$ cat src/rtl/pll_ctrl_pkg.sv
// Shared types and default timing for the PLL lock controller.
// Build option: LOCK_SYNC_EN (see pll_lock_ctrl.sv).
package pll_ctrl_pkg;

    typedef enum logic [2:0] {
        ST_RESET,
        ST_WAIT_LOCK,
        ST_STABLE,
        ST_RUN,
        ST_FAIL
    } state_e;

    localparam int unsigned DEF_RST_CYCLES   = 16;
    localparam int unsigned DEF_LOCK_STABLE  = 64;
    localparam int unsigned DEF_LOCK_TIMEOUT = 1024;
    localparam int unsigned DEF_MAX_RETRY    = 3;
    localparam int unsigned DEF_CNT_W        = 11;
    localparam int unsigned DEF_RTRY_W       = 2;

endpackage

$ cat src/rtl/pll_lock_ctrl_if.sv
// PLL reset/lock and downstream enable signals between the controller and its
// environment. master = controller side, slave = PLL/downstream side.
interface pll_lock_ctrl_if
    import pll_ctrl_pkg::*;
#(
    parameter int unsigned RTRY_W = DEF_RTRY_W
);
    logic              pll_lock;
    logic              en_req;
    logic              restart;
    logic              pll_rst;
    logic              ready;
    logic              clk_en;
    logic              lost_lock;
    logic [RTRY_W-1:0] retry_cnt;
    logic              fail;

    modport master (
        input  pll_lock, en_req, restart,
        output pll_rst, ready, clk_en, lost_lock, retry_cnt, fail
    );

    modport slave (
        output pll_lock, en_req, restart,
        input  pll_rst, ready, clk_en, lost_lock, retry_cnt, fail
    );
endinterface

$ cat src/rtl/lock_sync.sv
// Two-flop synchroniser bringing the asynchronous PLL lock into the clk domain.
module lock_sync (
    input  logic clk,
    input  logic rst,
    input  logic d_i,
    output logic q_o
);
    logic [1:0] sync_q;

    // Shift the raw lock through two stages; cleared by the synchronous reset.
    always_ff @(posedge clk) begin
        if (rst) begin
            sync_q <= '0;
        end else begin
            sync_q <= {sync_q[0], d_i};
        end
    end

    assign q_o = sync_q[1];
endmodule

$ cat src/rtl/pll_lock_ctrl.sv
// PLL reset/lock controller: sequences the PLL out of reset, qualifies lock
// stability, grants a registered clock enable, and retries on timeout or lock
// loss until the retry budget is spent.
// Build option: define LOCK_SYNC_EN to pass pll_lock through a 2-flop
// synchroniser (adds 2 cycles to every lock response).
module pll_lock_ctrl
    import pll_ctrl_pkg::*;
#(
    parameter int unsigned RST_CYCLES   = DEF_RST_CYCLES,
    parameter int unsigned LOCK_STABLE  = DEF_LOCK_STABLE,
    parameter int unsigned LOCK_TIMEOUT = DEF_LOCK_TIMEOUT,
    parameter int unsigned MAX_RETRY    = DEF_MAX_RETRY,
    parameter int unsigned CNT_W        = DEF_CNT_W,
    parameter int unsigned RTRY_W       = DEF_RTRY_W
) (
    input logic             clk,
    input logic             rst,
    pll_lock_ctrl_if.master bus
);
    localparam logic [CNT_W-1:0]  RST_LAST     = CNT_W'(RST_CYCLES - 1);
    localparam logic [CNT_W-1:0]  STABLE_LAST  = CNT_W'(LOCK_STABLE - 1);
    localparam logic [CNT_W-1:0]  TIMEOUT_LAST = CNT_W'(LOCK_TIMEOUT - 1);
    localparam logic [RTRY_W-1:0] RETRY_MAX    = RTRY_W'(MAX_RETRY);

    logic lock_q;

`ifdef LOCK_SYNC_EN
    lock_sync u_lock_sync (
        .clk (clk),
        .rst (rst),
        .d_i (bus.pll_lock),
        .q_o (lock_q)
    );
`else
    // Lock is assumed to be generated in the clk domain.
    assign lock_q = bus.pll_lock;
`endif

    state_e            state_q, state_d;
    logic [CNT_W-1:0]  cnt_q, cnt_d;
    logic [RTRY_W-1:0] retry_q, retry_d;
    logic              pll_rst_q, pll_rst_d;
    logic              ready_q, ready_d;
    logic              clk_en_q, clk_en_d;
    logic              lost_q, lost_d;
    logic              fail_q, fail_d;
    logic              retry_evt;

    // Next state, shared counter, retry accounting and registered-output values.
    always_comb begin
        // NOTE: every variable gets a default first so no path can infer a latch.
        state_d   = state_q;
        cnt_d     = cnt_q + 1'b1;
        retry_d   = retry_q;
        lost_d    = 1'b0;
        retry_evt = 1'b0;

        case (state_q)
            ST_RESET: begin
                if (cnt_q == RST_LAST) begin
                    state_d = ST_WAIT_LOCK;
                    cnt_d   = '0;
                end
            end
            ST_WAIT_LOCK: begin
                if (lock_q) begin
                    state_d = ST_STABLE;
                    cnt_d   = '0;
                end else if (cnt_q == TIMEOUT_LAST) begin
                    retry_evt = 1'b1;
                end
            end
            ST_STABLE: begin
                // A lock glitch restarts qualification without charging a retry.
                if (!lock_q) begin
                    state_d = ST_WAIT_LOCK;
                    cnt_d   = '0;
                end else if (cnt_q == STABLE_LAST) begin
                    state_d = ST_RUN;
                    cnt_d   = '0;
                end
            end
            ST_RUN: begin
                cnt_d = '0;
                if (!lock_q) begin
                    lost_d    = 1'b1;
                    retry_evt = 1'b1;
                end
            end
            ST_FAIL: begin
                cnt_d = '0;
            end
            default: begin
                state_d = ST_RESET;
                cnt_d   = '0;
            end
        endcase

        // Retry re-initialises the PLL; retry_cnt saturates at MAX_RETRY.
        if (retry_evt) begin
            cnt_d = '0;
            if (retry_q < RETRY_MAX) begin
                retry_d = retry_q + 1'b1;
                state_d = ST_RESET;
            end else begin
                state_d = ST_FAIL;
            end
        end

        // restart overrides lock and timeout events.
        if (bus.restart) begin
            state_d = ST_RESET;
            cnt_d   = '0;
            retry_d = '0;
            lost_d  = 1'b0;
        end

        pll_rst_d = (state_d == ST_RESET) || (state_d == ST_FAIL);
        ready_d   = (state_d == ST_RUN);
        clk_en_d  = (state_d == ST_RUN) && bus.en_req && lock_q;
        fail_d    = (state_d == ST_FAIL);
    end

    // State and output registers with synchronous reset to the idle values.
    always_ff @(posedge clk) begin
        // NOTE: sequential state uses non-blocking assignments so all registers
        // update from the same pre-edge values.
        if (rst) begin
            state_q   <= ST_RESET;
            cnt_q     <= '0;
            retry_q   <= '0;
            pll_rst_q <= 1'b1;
            ready_q   <= 1'b0;
            clk_en_q  <= 1'b0;
            lost_q    <= 1'b0;
            fail_q    <= 1'b0;
        end else begin
            state_q   <= state_d;
            cnt_q     <= cnt_d;
            retry_q   <= retry_d;
            pll_rst_q <= pll_rst_d;
            ready_q   <= ready_d;
            clk_en_q  <= clk_en_d;
            lost_q    <= lost_d;
            fail_q    <= fail_d;
        end
    end

    assign bus.pll_rst   = pll_rst_q;
    assign bus.ready     = ready_q;
    assign bus.clk_en    = clk_en_q;
    assign bus.lost_lock = lost_q;
    assign bus.retry_cnt = retry_q;
    assign bus.fail      = fail_q;
endmodule

$ cat src/flat_wrapper.sv
// flat-port wrapper written by rule: the top's interface ports become plain ports
module pll_lock_ctrl_flat import pll_ctrl_pkg::*;
#(
    parameter int unsigned RST_CYCLES   = DEF_RST_CYCLES,
    parameter int unsigned LOCK_STABLE  = DEF_LOCK_STABLE,
    parameter int unsigned LOCK_TIMEOUT = DEF_LOCK_TIMEOUT,
    parameter int unsigned MAX_RETRY    = DEF_MAX_RETRY,
    parameter int unsigned CNT_W        = DEF_CNT_W,
    parameter int unsigned RTRY_W       = DEF_RTRY_W
)
  (clk, rst, bus_pll_lock, bus_en_req, bus_restart, bus_pll_rst, bus_ready, bus_clk_en, bus_lost_lock, bus_retry_cnt, bus_fail);
  pll_lock_ctrl_if #(.RTRY_W(RTRY_W)) bus_i ();
  input logic clk;
  input logic rst;
  input wire logic [$bits(bus_i.pll_lock)-1:0] bus_pll_lock;
  input wire logic [$bits(bus_i.en_req)-1:0] bus_en_req;
  input wire logic [$bits(bus_i.restart)-1:0] bus_restart;
  output wire logic [$bits(bus_i.pll_rst)-1:0] bus_pll_rst;
  output wire logic [$bits(bus_i.ready)-1:0] bus_ready;
  output wire logic [$bits(bus_i.clk_en)-1:0] bus_clk_en;
  output wire logic [$bits(bus_i.lost_lock)-1:0] bus_lost_lock;
  output wire logic [$bits(bus_i.retry_cnt)-1:0] bus_retry_cnt;
  output wire logic [$bits(bus_i.fail)-1:0] bus_fail;
  assign bus_i.pll_lock = bus_pll_lock;
  assign bus_i.en_req = bus_en_req;
  assign bus_i.restart = bus_restart;
  assign bus_pll_rst = bus_i.pll_rst;
  assign bus_ready = bus_i.ready;
  assign bus_clk_en = bus_i.clk_en;
  assign bus_lost_lock = bus_i.lost_lock;
  assign bus_retry_cnt = bus_i.retry_cnt;
  assign bus_fail = bus_i.fail;
  pll_lock_ctrl #(.RST_CYCLES(RST_CYCLES), .LOCK_STABLE(LOCK_STABLE), .LOCK_TIMEOUT(LOCK_TIMEOUT), .MAX_RETRY(MAX_RETRY), .CNT_W(CNT_W), .RTRY_W(RTRY_W)) u_core (.clk(clk), .rst(rst), .bus(bus_i));
endmodule
$ cat config.mk
export PLATFORM = ihp-sg13g2
export DESIGN_NAME = pll_lock_ctrl_flat
export DESIGN_NICKNAME = d
export VERILOG_FILES = /design/src/rtl/pll_ctrl_pkg.sv /design/src/rtl/pll_lock_ctrl_if.sv /design/src/rtl/lock_sync.sv /design/src/rtl/pll_lock_ctrl.sv /design/src/flat_wrapper.sv
export SDC_FILE = /design/constraint.sdc
export NUM_CORES = 1
export LEC_CHECK = 0
export BUFFER_PORTS_ARGS = -buffer_cell sg13g2_buf_2
export CORE_UTILIZATION = 46
export DETAILED_ROUTE_END_ITERATION = 7
export HOLD_SLACK_MARGIN = 0.1
export PLACE_DENSITY = 0.66
export REMOVE_ABC_BUFFERS = 1
export SLEW_MARGIN = 25
export SYNTH_ARGS = -nofsm -noshare
export SYNTH_HDL_FRONTEND = slang
export SYNTH_SLANG_ARGS = --single-unit
$ cat constraint.sdc
create_clock -name clk -period 0.85 [get_ports clk]
set_input_delay 0.085 -clock clk [delete_from_list [all_inputs] [get_ports clk]]
set_output_delay 0.085 -clock clk [all_outputs]
set_load 0.02 [all_outputs]
==> impl_metrics.env, run 1 <==
export IMPL_initial_utilization_pct=49.2
export IMPL_numPortBuffers=11
export IMPL_regToRegStartpoint="u_core.cnt_q[5]$_SDFF_PP0_"
export IMPL_worstPathMaxFanout=5
export IMPL_swShare_pct=13.7
export IMPL_worst_slack_ns=-0.0757
export IMPL_multi_input_area_um2=887
export IMPL_p_leak_nw=88.3
export IMPL_gp_congestion=0.436
export IMPL_synth_cells=110
export IMPL_drtIter0Drc=38
export IMPL_synth_most_common_cell="dfrbpq_1"
export IMPL_rsz0062_at_grt="yes"
export IMPL_hold_path_class="input port to register"
export IMPL_comb_power_share_pct=3.6
export IMPL_yosysUniqueCellTypes=26
export IMPL_violations="setup timing"
export IMPL_ios=12
export IMPL_root_buffer="buf_2"
export IMPL_clk_latency_ns=0.19
export IMPL_ys_top_cells_by_area="dfrbpq_1, nor2_1, nand2_1"
export IMPL_ant_nets=0
export IMPL_fin_area_um2=2570
export IMPL_dp_cells=175
export IMPL_syn_cell_area_um2=1890
export IMPL_antennaDiodeCount=0
export IMPL_dr_wl_metal3_mm=1.20
export IMPL_vias=962
export IMPL_via_per_inst=5.09
export IMPL_n_tap_cell=0
export IMPL_max_vdd_ir_drop_mv=5.91
export IMPL_worst_slew_pin_slew_ns=0.172
export IMPL_clockPowerShare_pct=18.6
export IMPL_fp_row_count=16
export IMPL_timing_hold_ws_ns=0.187
export IMPL_clkTransAtPathRegs_ns=0.06
export IMPL_nFillCells=210
export IMPL_pwr_density_cell_nw_per_um2=634
export IMPL_synth_seq_cells=20
export IMPL_ctsLongestPathBuffers=2
export IMPL_cp_data_arrival_time_ns=1.00
export IMPL_hp_start="rst"
export IMPL_synth_comb_area_leader="simple AND/OR/NAND/NOR gates"
export IMPL_cts_made_buffers=5
export IMPL_dr_pass1_iters=4
export IMPL_critPathLaunch="u_core.cnt_q[5]$_SDFF_PP0_"
export IMPL_drive_gt1_share_pct=25.9
export IMPL_yosysWarningCount=1
export IMPL_period_needed_ns=0.926
export IMPL_setup_violations=18
export IMPL_outcome="finished with violations"
export IMPL_fmax_mhz=1080
export IMPL_yosys_area_top_type_share_pct=51.9
export IMPL_synth_top_area_cell="dfrbpq_1"
export IMPL_relSlewSlack_pct=93.1
export IMPL_synth_mux_area_share_pct=0
export IMPL_route_metal4_wl_um=93
export IMPL_wirelength_metal2_mm=1.78
export IMPL_placed_area_um2=2370
export IMPL_ff2ff_path_depth=5
export IMPL_p_int_w=0.00141
export IMPL_ys_seq_area_share_pct=51.9
export IMPL_yosys_area_share_simple_pct=28.4
export IMPL_synth_top_flop_cell="dfrbpq_1"
export IMPL_drv_cap=0
export IMPL_critPathRequiredTime_ns=0.93
export IMPL_grt_pass1_wl_mm=5.34
export IMPL_cts_tree="built"
export IMPL_period_share_pct=109
export IMPL_holdPathStages=5
export IMPL_wl_mm=3.07
export IMPL_setup_worst_path_end_class="register"
export IMPL_clock_skew_ns=0.00477
export IMPL_final_hold_violation_count=0
export IMPL_grt_overflow_total=0
export IMPL_hold_path_end="u_core.bus.ready$_SDFF_PP0_"
export IMPL_die_area_um2=9810
export IMPL_fin_cells=189
export IMPL_synthTopCellsByCount="dfrbpq_1, nor2_1, nand2_1"
export IMPL_drv_fanout=0
export IMPL_pwr_share_seq_pct=77.8
export IMPL_place_hpwl_mm=2.38
export IMPL_grt_pass1_vias=975
export IMPL_reg2reg_slack_ns=-0.08
export IMPL_power_switching_w=0.000223
export IMPL_core_area_um2=3830
export IMPL_syn_area_per_cell_um2=17.2
export IMPL_crit_type="register to register"
export IMPL_die_x_um=99.0
export IMPL_power_w=0.00163
export IMPL_gr_usage_all_layers_pct=4.99
export IMPL_die_h_um=99.0
export IMPL_routedWlPerCell_um=16.2
export IMPL_timing_rr_end="u_core.state_q[0]$_SDFF_PP0_"
export IMPL_cp_start_kind="register"
export IMPL_clock_sinks=20
export IMPL_drc_errors=0
export IMPL_seqCellArea_um2=996
export IMPL_synth_xor_area_share_pct=6.92
export IMPL_grt_max_degree=9
export IMPL_areaGrowthSynthToFinish_pct=36.2
export IMPL_antenna_found_initial=0
export IMPL_drv_slew=0
export IMPL_fin_setup_tns_ns=-0.929
export IMPL_nets=196
export IMPL_h_tree_depth=2
export IMPL_synth_compound_area_share_pct=8.46
-- layout make-up --
| class | instances | share of cell area (%) |
|---|---|---|
| Multi-Input combinational cell | 82 | 34.5 |
| Tie cell | 20 | 5.65 |
| Sequential cell | 20 | 38.8 |
| Clock buffer | 5 | 1.77 |
| Inverter | 5 | 1.06 |
| Timing Repair Buffer | 57 | 18.2 |
-- cell families (layout without fill, tap and decap cells) --
| family | after synthesis | count (layout) |
|---|---|---|
| AOI/OAI and AO/OA | 15 | 15 |
| xor gates and xnor gates | 9 | 9 |
| buffers and inverters | 7 | 67 |
| and+or+nand+nor | 58 | 58 |
| DFF | 20 | 20 |
| other | 1 | 20 |
-- placed cells by master, fill, tap and decap left out, drive strengths merged, types with 2 or more instances in the layout --
master  count
o21ai       5
nand4       3
a21oi       5
nand3       8
and4        2
a21o        3
dfrbpq     20
buf        61
tiehi      20
nor2       17
nor4        2
xnor2       5
nand2b      2
and3        2
inv         5
nor3        4
nand2      11
nor2b       2
and2        3
xor2        4
-- per-stage QoR --
stage	util, %	setup WS, ns
finish	67.0	-0.0757
detailed placement	61.8	-0.0741
CTS	66.2	-0.0716
global placement	61.8	-0.0636
floorplan	-	-0.114
global route	67.0	-0.171
-- critical path, cell delays in order (launching register included) --
cell and delay (ns):
dfrbpq_2 0.21, nand4_1 0.18, nor2_2 0.11, buf_2 0.11, a21oi_2 0.10, and4_1 0.10
-- worst max path at each step --
stage | end | slack [ns] | cells past startpoint
finish | u_core.state_q[0]$_SDFF_PP0_ | -0.08 | 5
global route | u_core.state_q[2]$_SDFF_PP0_ | -0.17 | 5
CTS | u_core.state_q[0]$_SDFF_PP0_ | -0.07 | 5
detailed placement | u_core.state_q[2]$_SDFF_PP0_ | -0.07 | 5
global placement | u_core.cnt_q[4]$_SDFF_PP0_ | -0.06 | 5
floorplan | u_core.cnt_q[4]$_SDFF_PP0_ | -0.11 | 4
-- power by group through the flow --
stage	registers, W	clock network (W)	logic, W
floorplan	0.00129	0	0.0000218
global placement	0.00129	0	0.0000486
detailed placement	0.00129	0	0.0000496
CTS	0.00127	0.000314	0.0000561
global route	0.00126	0.000352	0.0000659
finish	0.00127	0.000303	0.0000586
-- per-layer routing --
layer	vias up	GRT usage, %	part of all wire [%]
Metal5	-	0	0
Metal4	0	0	3.0
Metal3	31	6.86	39
Metal2	401	14.0	58
Metal1	530	-	-
-- flip-flops by register name, indices dropped and copies added, names as in the netlist --
| signal | flops |
|---|---|
| u_core.cnt_q | 11 |
| u_core.state_q | 3 |
| u_core.bus.retry_cnt | 2 |
| u_core.bus.clk_en | 1 |
| u_core.bus.lost_lock | 1 |
| u_core.bus.pll_rst | 1 |
| u_core.bus.ready | 1 |
-- repair_timing --
item | 4_1_cts | 5_1_grt
hold buffers | 1 | 0
pin swaps | 19 | 10
endpoints found under the hold margin | 1 | 0
setup buffers | 5 | 6
endpoints found under the setup margin | 17 | 20
resized for setup | 20 | 4
gates cloned | 0 | 0
Power figures use the tool's default switching activity.
==> run 2: changes to the inputs <==
--- a/config.mk
+++ b/config.mk
@@ -10,6 +10,7 @@
 export DETAILED_ROUTE_END_ITERATION = 7
 export HOLD_SLACK_MARGIN = 0.1
 export PLACE_DENSITY = 0.66
+export RECOVER_POWER = 50
 export REMOVE_ABC_BUFFERS = 1
 export SLEW_MARGIN = 25
 export SYNTH_ARGS = -nofsm -noshare
==> run 2 against run 1 <==
The run still ends with setup timing unresolved. Highest routed layer unchanged. Global-route usage stayed put. Sequential power hardly changed. Combinational power hardly changed. Non-clock buffer count stayed put. First-iteration DRC count stayed put. Hold slack better by 0.0011 ns. Sequential share of layout area is 0.11 points higher. Via count is 1.6% lower. Cell area is 0.28% lower. Maximum frequency hardly changed.
==> impl_metrics.env, run 2 (same netlist as run 1, synthesis figures left out) <==
export IMPL_numPortBuffers=11
export IMPL_worst_slew_pin_slew_ns=0.170
export IMPL_dr_pass1_iters=4
export IMPL_hold_path_class="input port to register"
export IMPL_period_share_pct=109
export IMPL_die_x_um=99.0
export IMPL_use_metal2_pct=14.0
export IMPL_h_tree_depth=2
export IMPL_relSlewSlack_pct=93.2
export IMPL_setup_violations=18
export IMPL_drive_gt1_share_pct=23.8
export IMPL_fmax_mhz=1080
export IMPL_period_needed_ns=0.925
export IMPL_timing_hold_ws_ns=0.188
export IMPL_cp_data_arrival_time_ns=1.00
export IMPL_top_usage_layer="Metal2"
export IMPL_largest_reg_flops=11
export IMPL_cts_tree="built"
export IMPL_final_common_cell="buf_1"
export IMPL_fin_area_um2=2560
export IMPL_gp_congestion=0.436
export IMPL_max_vdd_ir_drop_mv=5.90
export IMPL_place_hpwl_mm=2.38
export IMPL_setup_worst_path_end_class="register"
export IMPL_clock_sinks=20
export IMPL_fp_row_count=16
export IMPL_vias=947
export IMPL_clk_latency_ns=0.19
export IMPL_p_leak_nw=88.3
export IMPL_initial_utilization_pct=49.2
export IMPL_worstPathMaxFanout=3
export IMPL_via_per_inst=5.01
export IMPL_outcome="finished with violations"
export IMPL_drv_fanout=0
export IMPL_grt_pass1_wl_mm=5.34
export IMPL_violations="setup timing"
export IMPL_drtIter0Drc=38
export IMPL_die_area_um2=9810
export IMPL_drv_slew=0
export IMPL_antenna_found_initial=0
export IMPL_cts_made_buffers=5
export IMPL_wirelength_metal2_mm=1.81
export IMPL_drc_errors=0
export IMPL_grt_use_metal3_pct=6.86
export IMPL_antennaDiodeCount=0
export IMPL_routedWlPerCell_um=16.2
export IMPL_regToRegStartpoint="u_core.cnt_q[10]$_SDFF_PP0_"
export IMPL_route_metal4_wl_um=67
export IMPL_grt_pass1_vias=975
export IMPL_n_tap_cell=0
export IMPL_hp_start="rst"
export IMPL_die_h_um=99.0
export IMPL_critPathLaunch="u_core.cnt_q[10]$_SDFF_PP0_"
export IMPL_ios=12
export IMPL_clock_skew_ns=0.00499
export IMPL_placed_area_um2=2370
export IMPL_areaGrowthSynthToFinish_pct=35.8
export IMPL_layout_common_cells="buf_1, tiehi, buf_2, dfrbpq_1, nand2_1"
export IMPL_ctsLongestPathBuffers=2
export IMPL_cp_start_kind="register"
export IMPL_gr_usage_all_layers_pct=4.99
export IMPL_dr_wl_metal3_mm=1.19
export IMPL_pwr_density_cell_nw_per_um2=636
export IMPL_grtUsagemetal4_pct=0
export IMPL_wl_mm=3.06
export IMPL_grt_max_degree=9
export IMPL_worst_slack_ns=-0.0748
export IMPL_drv_cap=0
export IMPL_final_hold_violation_count=0
export IMPL_grt_overflow_total=0
export IMPL_core_area_um2=3830
export IMPL_crit_type="register to register"
export IMPL_root_buffer="buf_2"
export IMPL_nets=196
export IMPL_critPathRequiredTime_ns=0.92
export IMPL_rsz0062_at_grt="yes"
export IMPL_regMostFlops="u_core.cnt_q"
export IMPL_clkTransAtPathRegs_ns=0.06
export IMPL_ant_nets=0
-- run 2: cell count changes in the layout (fill, tap and decap cells not counted) --
cell   before  now
buf_2      21   17
buf_1      39   43
-- run 2: area by class of cell --
class | count | area (µm²)
clock buffers | 5 | 45.4
fillers | 211 | 1270
inverters | 5 | 27.2
multi-input cells | 82 | 887
flip-flops and latches | 20 | 996
tie cells | 20 | 145
repair buffers | 57 | 461
-- run 2: final timing paths --
| check | to | slack (ns) | cells after the start |
|---|---|---|---|
| min reg2reg | u_core.bus.retry_cnt[1]$_SDFFE_PP0P_ | 0.33 | 2 |
| min | u_core.bus.ready$_SDFF_PP0_ | 0.19 | 5 |
| max reg2reg | u_core.state_q[0]$_SDFF_PP0_ | -0.07 | 4 |
| max | u_core.state_q[0]$_SDFF_PP0_ | -0.07 | 4 |
-- run 2: timing repair --
action / in CTS / in global routing
endpoints found under the setup margin: 17 / 20
setup buffers: 5 / 6
gates resized for setup: 20 / 4
hold buffers: 1 / 0
pin swaps: 19 / 10
endpoints found under the hold margin: 1 / 0
-- run 2: layer usage --
metal   vias to the layer above  share of wire, %
Metal5                        -                 0
Metal4                        0               2.2
Metal3                       22                39
Metal2                      396                59
Metal1                      529                 -
-- run 2: through the flow --
step	util (%)	setup TNS (ns)	setup WS (ns)	instances	total power, W
3_3_place_gp	61.8	-0.431	-0.0636	175	0.00133
5_1_grt	66.9	-2.43	-0.171	189	0.00168
3_5_place_dp	61.8	-0.923	-0.0741	175	0.00134
6_report	66.9	-0.976	-0.0748	189	0.00163
4_1_cts	66.2	-0.822	-0.0716	186	0.00164
2_1_floorplan	-	-1.24	-0.114	127	0.00131
-- run 2: where the power goes --
part           switching [W]  total [W]  internal, W
logic              0.0000349  0.0000586    0.0000237
clock network       0.000186   0.000303     0.000117
registers         0.00000203    0.00127      0.00127
-- run 2: critical path, stage by stage (launching register included) --
cell	delay (ns)
dfrbpq_2	0.20
nor4_2	0.18
nand2_1	0.11
o21ai_1	0.14
and4_1	0.17
==> run 3: changes to the inputs <==
--- a/config.mk
+++ b/config.mk
@@ -7,6 +7,7 @@
 export LEC_CHECK = 0
 export BUFFER_PORTS_ARGS = -buffer_cell sg13g2_buf_2
 export CORE_UTILIZATION = 46
+export CTS_BUF_LIST = sg13g2_buf_8
 export DETAILED_ROUTE_END_ITERATION = 7
 export HOLD_SLACK_MARGIN = 0.1
 export PLACE_DENSITY = 0.66
==> run 3 against run 2 <==
The run still ends with setup timing unresolved. Sequential cell count did not move. Sequential power hardly changed. Final cell count stayed put. Die area stayed put. Clock power rose by 120%. Critical path depth is 1 higher. Register-to-register slack about the same. Worst setup slack gained 0.013 ns. Critical endpoint unchanged. Largest power group unchanged.
==> impl_metrics.env, run 3 (same netlist as run 1, synthesis figures left out) <==
export IMPL_gp_congestion=0.436
export IMPL_fp_row_count=16
export IMPL_n_tap_cell=0
export IMPL_regToRegStartpoint="u_core.cnt_q[1]$_SDFF_PP0_"
export IMPL_vias=940
export IMPL_dr_pass1_iters=4
export IMPL_place_hpwl_mm=2.38
export IMPL_drtIter0Drc=51
export IMPL_setup_worst_path_end_class="register"
export IMPL_ios=12
export IMPL_areaGrowthSynthToFinish_pct=39.4
export IMPL_antennaDiodeCount=0
export IMPL_nFillCells=203
export IMPL_hold_path_end="u_core.bus.ready$_SDFF_PP0_"
export IMPL_final_util_pct=68.7
export IMPL_drv_cap=0
export IMPL_largest_reg_flops=11
export IMPL_final_common_cell="buf_1"
export IMPL_clkTransAtPathRegs_ns=0.02
export IMPL_swShare_pct=13.4
export IMPL_clockPowerShare_pct=33.2
export IMPL_worstPathMaxFanout=3
export IMPL_wl_mm=3.05
export IMPL_reg2reg_slack_ns=-0.06
export IMPL_antenna_found_initial=0
export IMPL_grt_pass1_vias=971
export IMPL_pwr_density_cell_nw_per_um2=760
export IMPL_nets=196
export IMPL_p_leak_nw=87.7
export IMPL_die_area_um2=9810
export IMPL_regMostFlops="u_core.cnt_q"
export IMPL_critPathRequiredTime_ns=0.87
export IMPL_timing_rr_end="u_core.state_q[0]$_SDFF_PP0_"
export IMPL_rsz0062_at_grt="yes"
export IMPL_routedWlPerCell_um=16.1
export IMPL_clock_skew_ns=0.00147
export IMPL_drive_gt1_share_pct=23.8
export IMPL_cts_tree="built"
export IMPL_final_hold_violation_count=0
export IMPL_period_needed_ns=0.912
export IMPL_power_w=0.00200
export IMPL_drv_fanout=0
export IMPL_core_area_um2=3830
export IMPL_setup_violations=18
export IMPL_timing_hold_ws_ns=0.240
export IMPL_hold_path_class="input port to register"
export IMPL_die_x_um=99.0
export IMPL_clock_sinks=20
export IMPL_layout_common_cells="buf_1, tiehi, buf_2, nand2_1, dfrbpq_1"
export IMPL_ant_nets=0
export IMPL_worst_slew_pin_slew_ns=0.172
export IMPL_die_h_um=99.0
export IMPL_wirelength_metal2_mm=1.84
export IMPL_route_metal4_wl_um=45
export IMPL_grt_max_degree=9
export IMPL_period_share_pct=107
export IMPL_violations="setup timing"
export IMPL_h_tree_depth=2
export IMPL_drc_errors=0
export IMPL_numPortBuffers=11
export IMPL_drv_slew=0
export IMPL_outcome="finished with violations"
export IMPL_root_buffer="buf_8"
export IMPL_critPathLaunch="u_core.cnt_q[1]$_SDFF_PP0_"
export IMPL_pwr_share_seq_pct=63.9
export IMPL_holdPathStages=5
export IMPL_dr_wl_metal3_mm=1.16
export IMPL_comb_power_share_pct=2.9
export IMPL_initial_utilization_pct=49.2
export IMPL_p_int_w=0.00173
export IMPL_fmax_mhz=1100
export IMPL_power_switching_w=0.000267
export IMPL_hp_start="rst"
export IMPL_relSlewSlack_pct=93.2
export IMPL_via_per_inst=4.97
export IMPL_ff2ff_path_depth=5
export IMPL_gr_usage_all_layers_pct=5.11
export IMPL_cp_start_kind="register"
export IMPL_cp_data_arrival_time_ns=0.93
export IMPL_grt_overflow_total=0
export IMPL_worst_slack_ns=-0.0617
export IMPL_ctsLongestPathBuffers=2
export IMPL_cts_made_buffers=5
export IMPL_clk_latency_ns=0.14
export IMPL_grt_pass1_wl_mm=5.34
export IMPL_crit_type="register to register"
export IMPL_max_vdd_ir_drop_mv=7.40
-- run 3: cell count changes in the layout (fill, tap and decap cells not counted) --
cell / previous run / this run
nand2_1: 10 / 11
buf_8: 1 / 6
nor2_2: 9 / 8
nor2_1: 8 / 9
buf_1: 43 / 41
buf_2: 17 / 14
nand2_2: 1 / 0
-- run 3: layout make-up --
cell class                      instances  area [µm²]  share of cell area [%]
Tie cell                               20         145                    5.52
Timing Repair Buffer                   57         464                    17.7
Multi-Input combinational cell         82         880                    33.4
Clock buffer                            5         118                    4.48
Inverter                                5        27.2                    1.03
Sequential cell                        20         996                    37.9
-- run 3: how the worst max path moves through the flow --
stage / endpoint / slack (ns) / cells after the start
3_3_place_gp: u_core.cnt_q[4]$_SDFF_PP0_ / -0.06 / 5
5_1_grt: u_core.state_q[0]$_SDFF_PP0_ / -0.16 / 4
2_1_floorplan: u_core.cnt_q[4]$_SDFF_PP0_ / -0.11 / 4
6_report: u_core.state_q[0]$_SDFF_PP0_ / -0.06 / 5
3_5_place_dp: u_core.state_q[2]$_SDFF_PP0_ / -0.07 / 5
4_1_cts: u_core.state_q[2]$_SDFF_PP0_ / -0.06 / 5
-- run 3: repair_timing --
| action | CTS | global route |
|---|---|---|
| endpoints found under the setup margin | 17 | 19 |
| pin swaps | 23 | 10 |
| gates resized for setup | 19 | 4 |
| hold endpoints to repair | 1 | 0 |
| setup buffers | 5 | 6 |
| hold buffers | 1 | 0 |
-- run 3: worst max-delay path, stage by stage, from the launching register on --
cell	delay, ns
dfrbpq_2	0.19
and4_1	0.19
buf_1	0.08
nand2_1	0.04
o21ai_1	0.12
and4_1	0.17
-- run 3: stage by stage --
step,area (µm²),setup WS (ns),TNS (ns),std cells
after floorplan,1980,-0.114,-1.24,127
after global placement,2370,-0.0636,-0.431,175
after detailed placement,2370,-0.0741,-0.923,175
after CTS,2610,-0.0648,-0.750,186
after global routing,2630,-0.157,-2.22,189
final,2630,-0.0617,-0.679,189
-- run 3: metal layers --
metal | vias to the layer above | part of all wire, % | track usage [%]
Metal5 | - | 0 | 0
Metal4 | 0 | 1.5 | 0
Metal3 | 17 | 38 | 6.94
Metal2 | 393 | 60 | 14.5
Metal1 | 530 | - | -
-- run 3: power groups by stage --
stage	logic, W	clock network, W	registers (W)
finish	0.0000577	0.000663	0.00128
global route	0.0000653	0.000717	0.00128
CTS	0.0000561	0.000675	0.00128
detailed placement	0.0000496	0	0.00129
global placement	0.0000486	0	0.00129
floorplan	0.0000218	0	0.00129
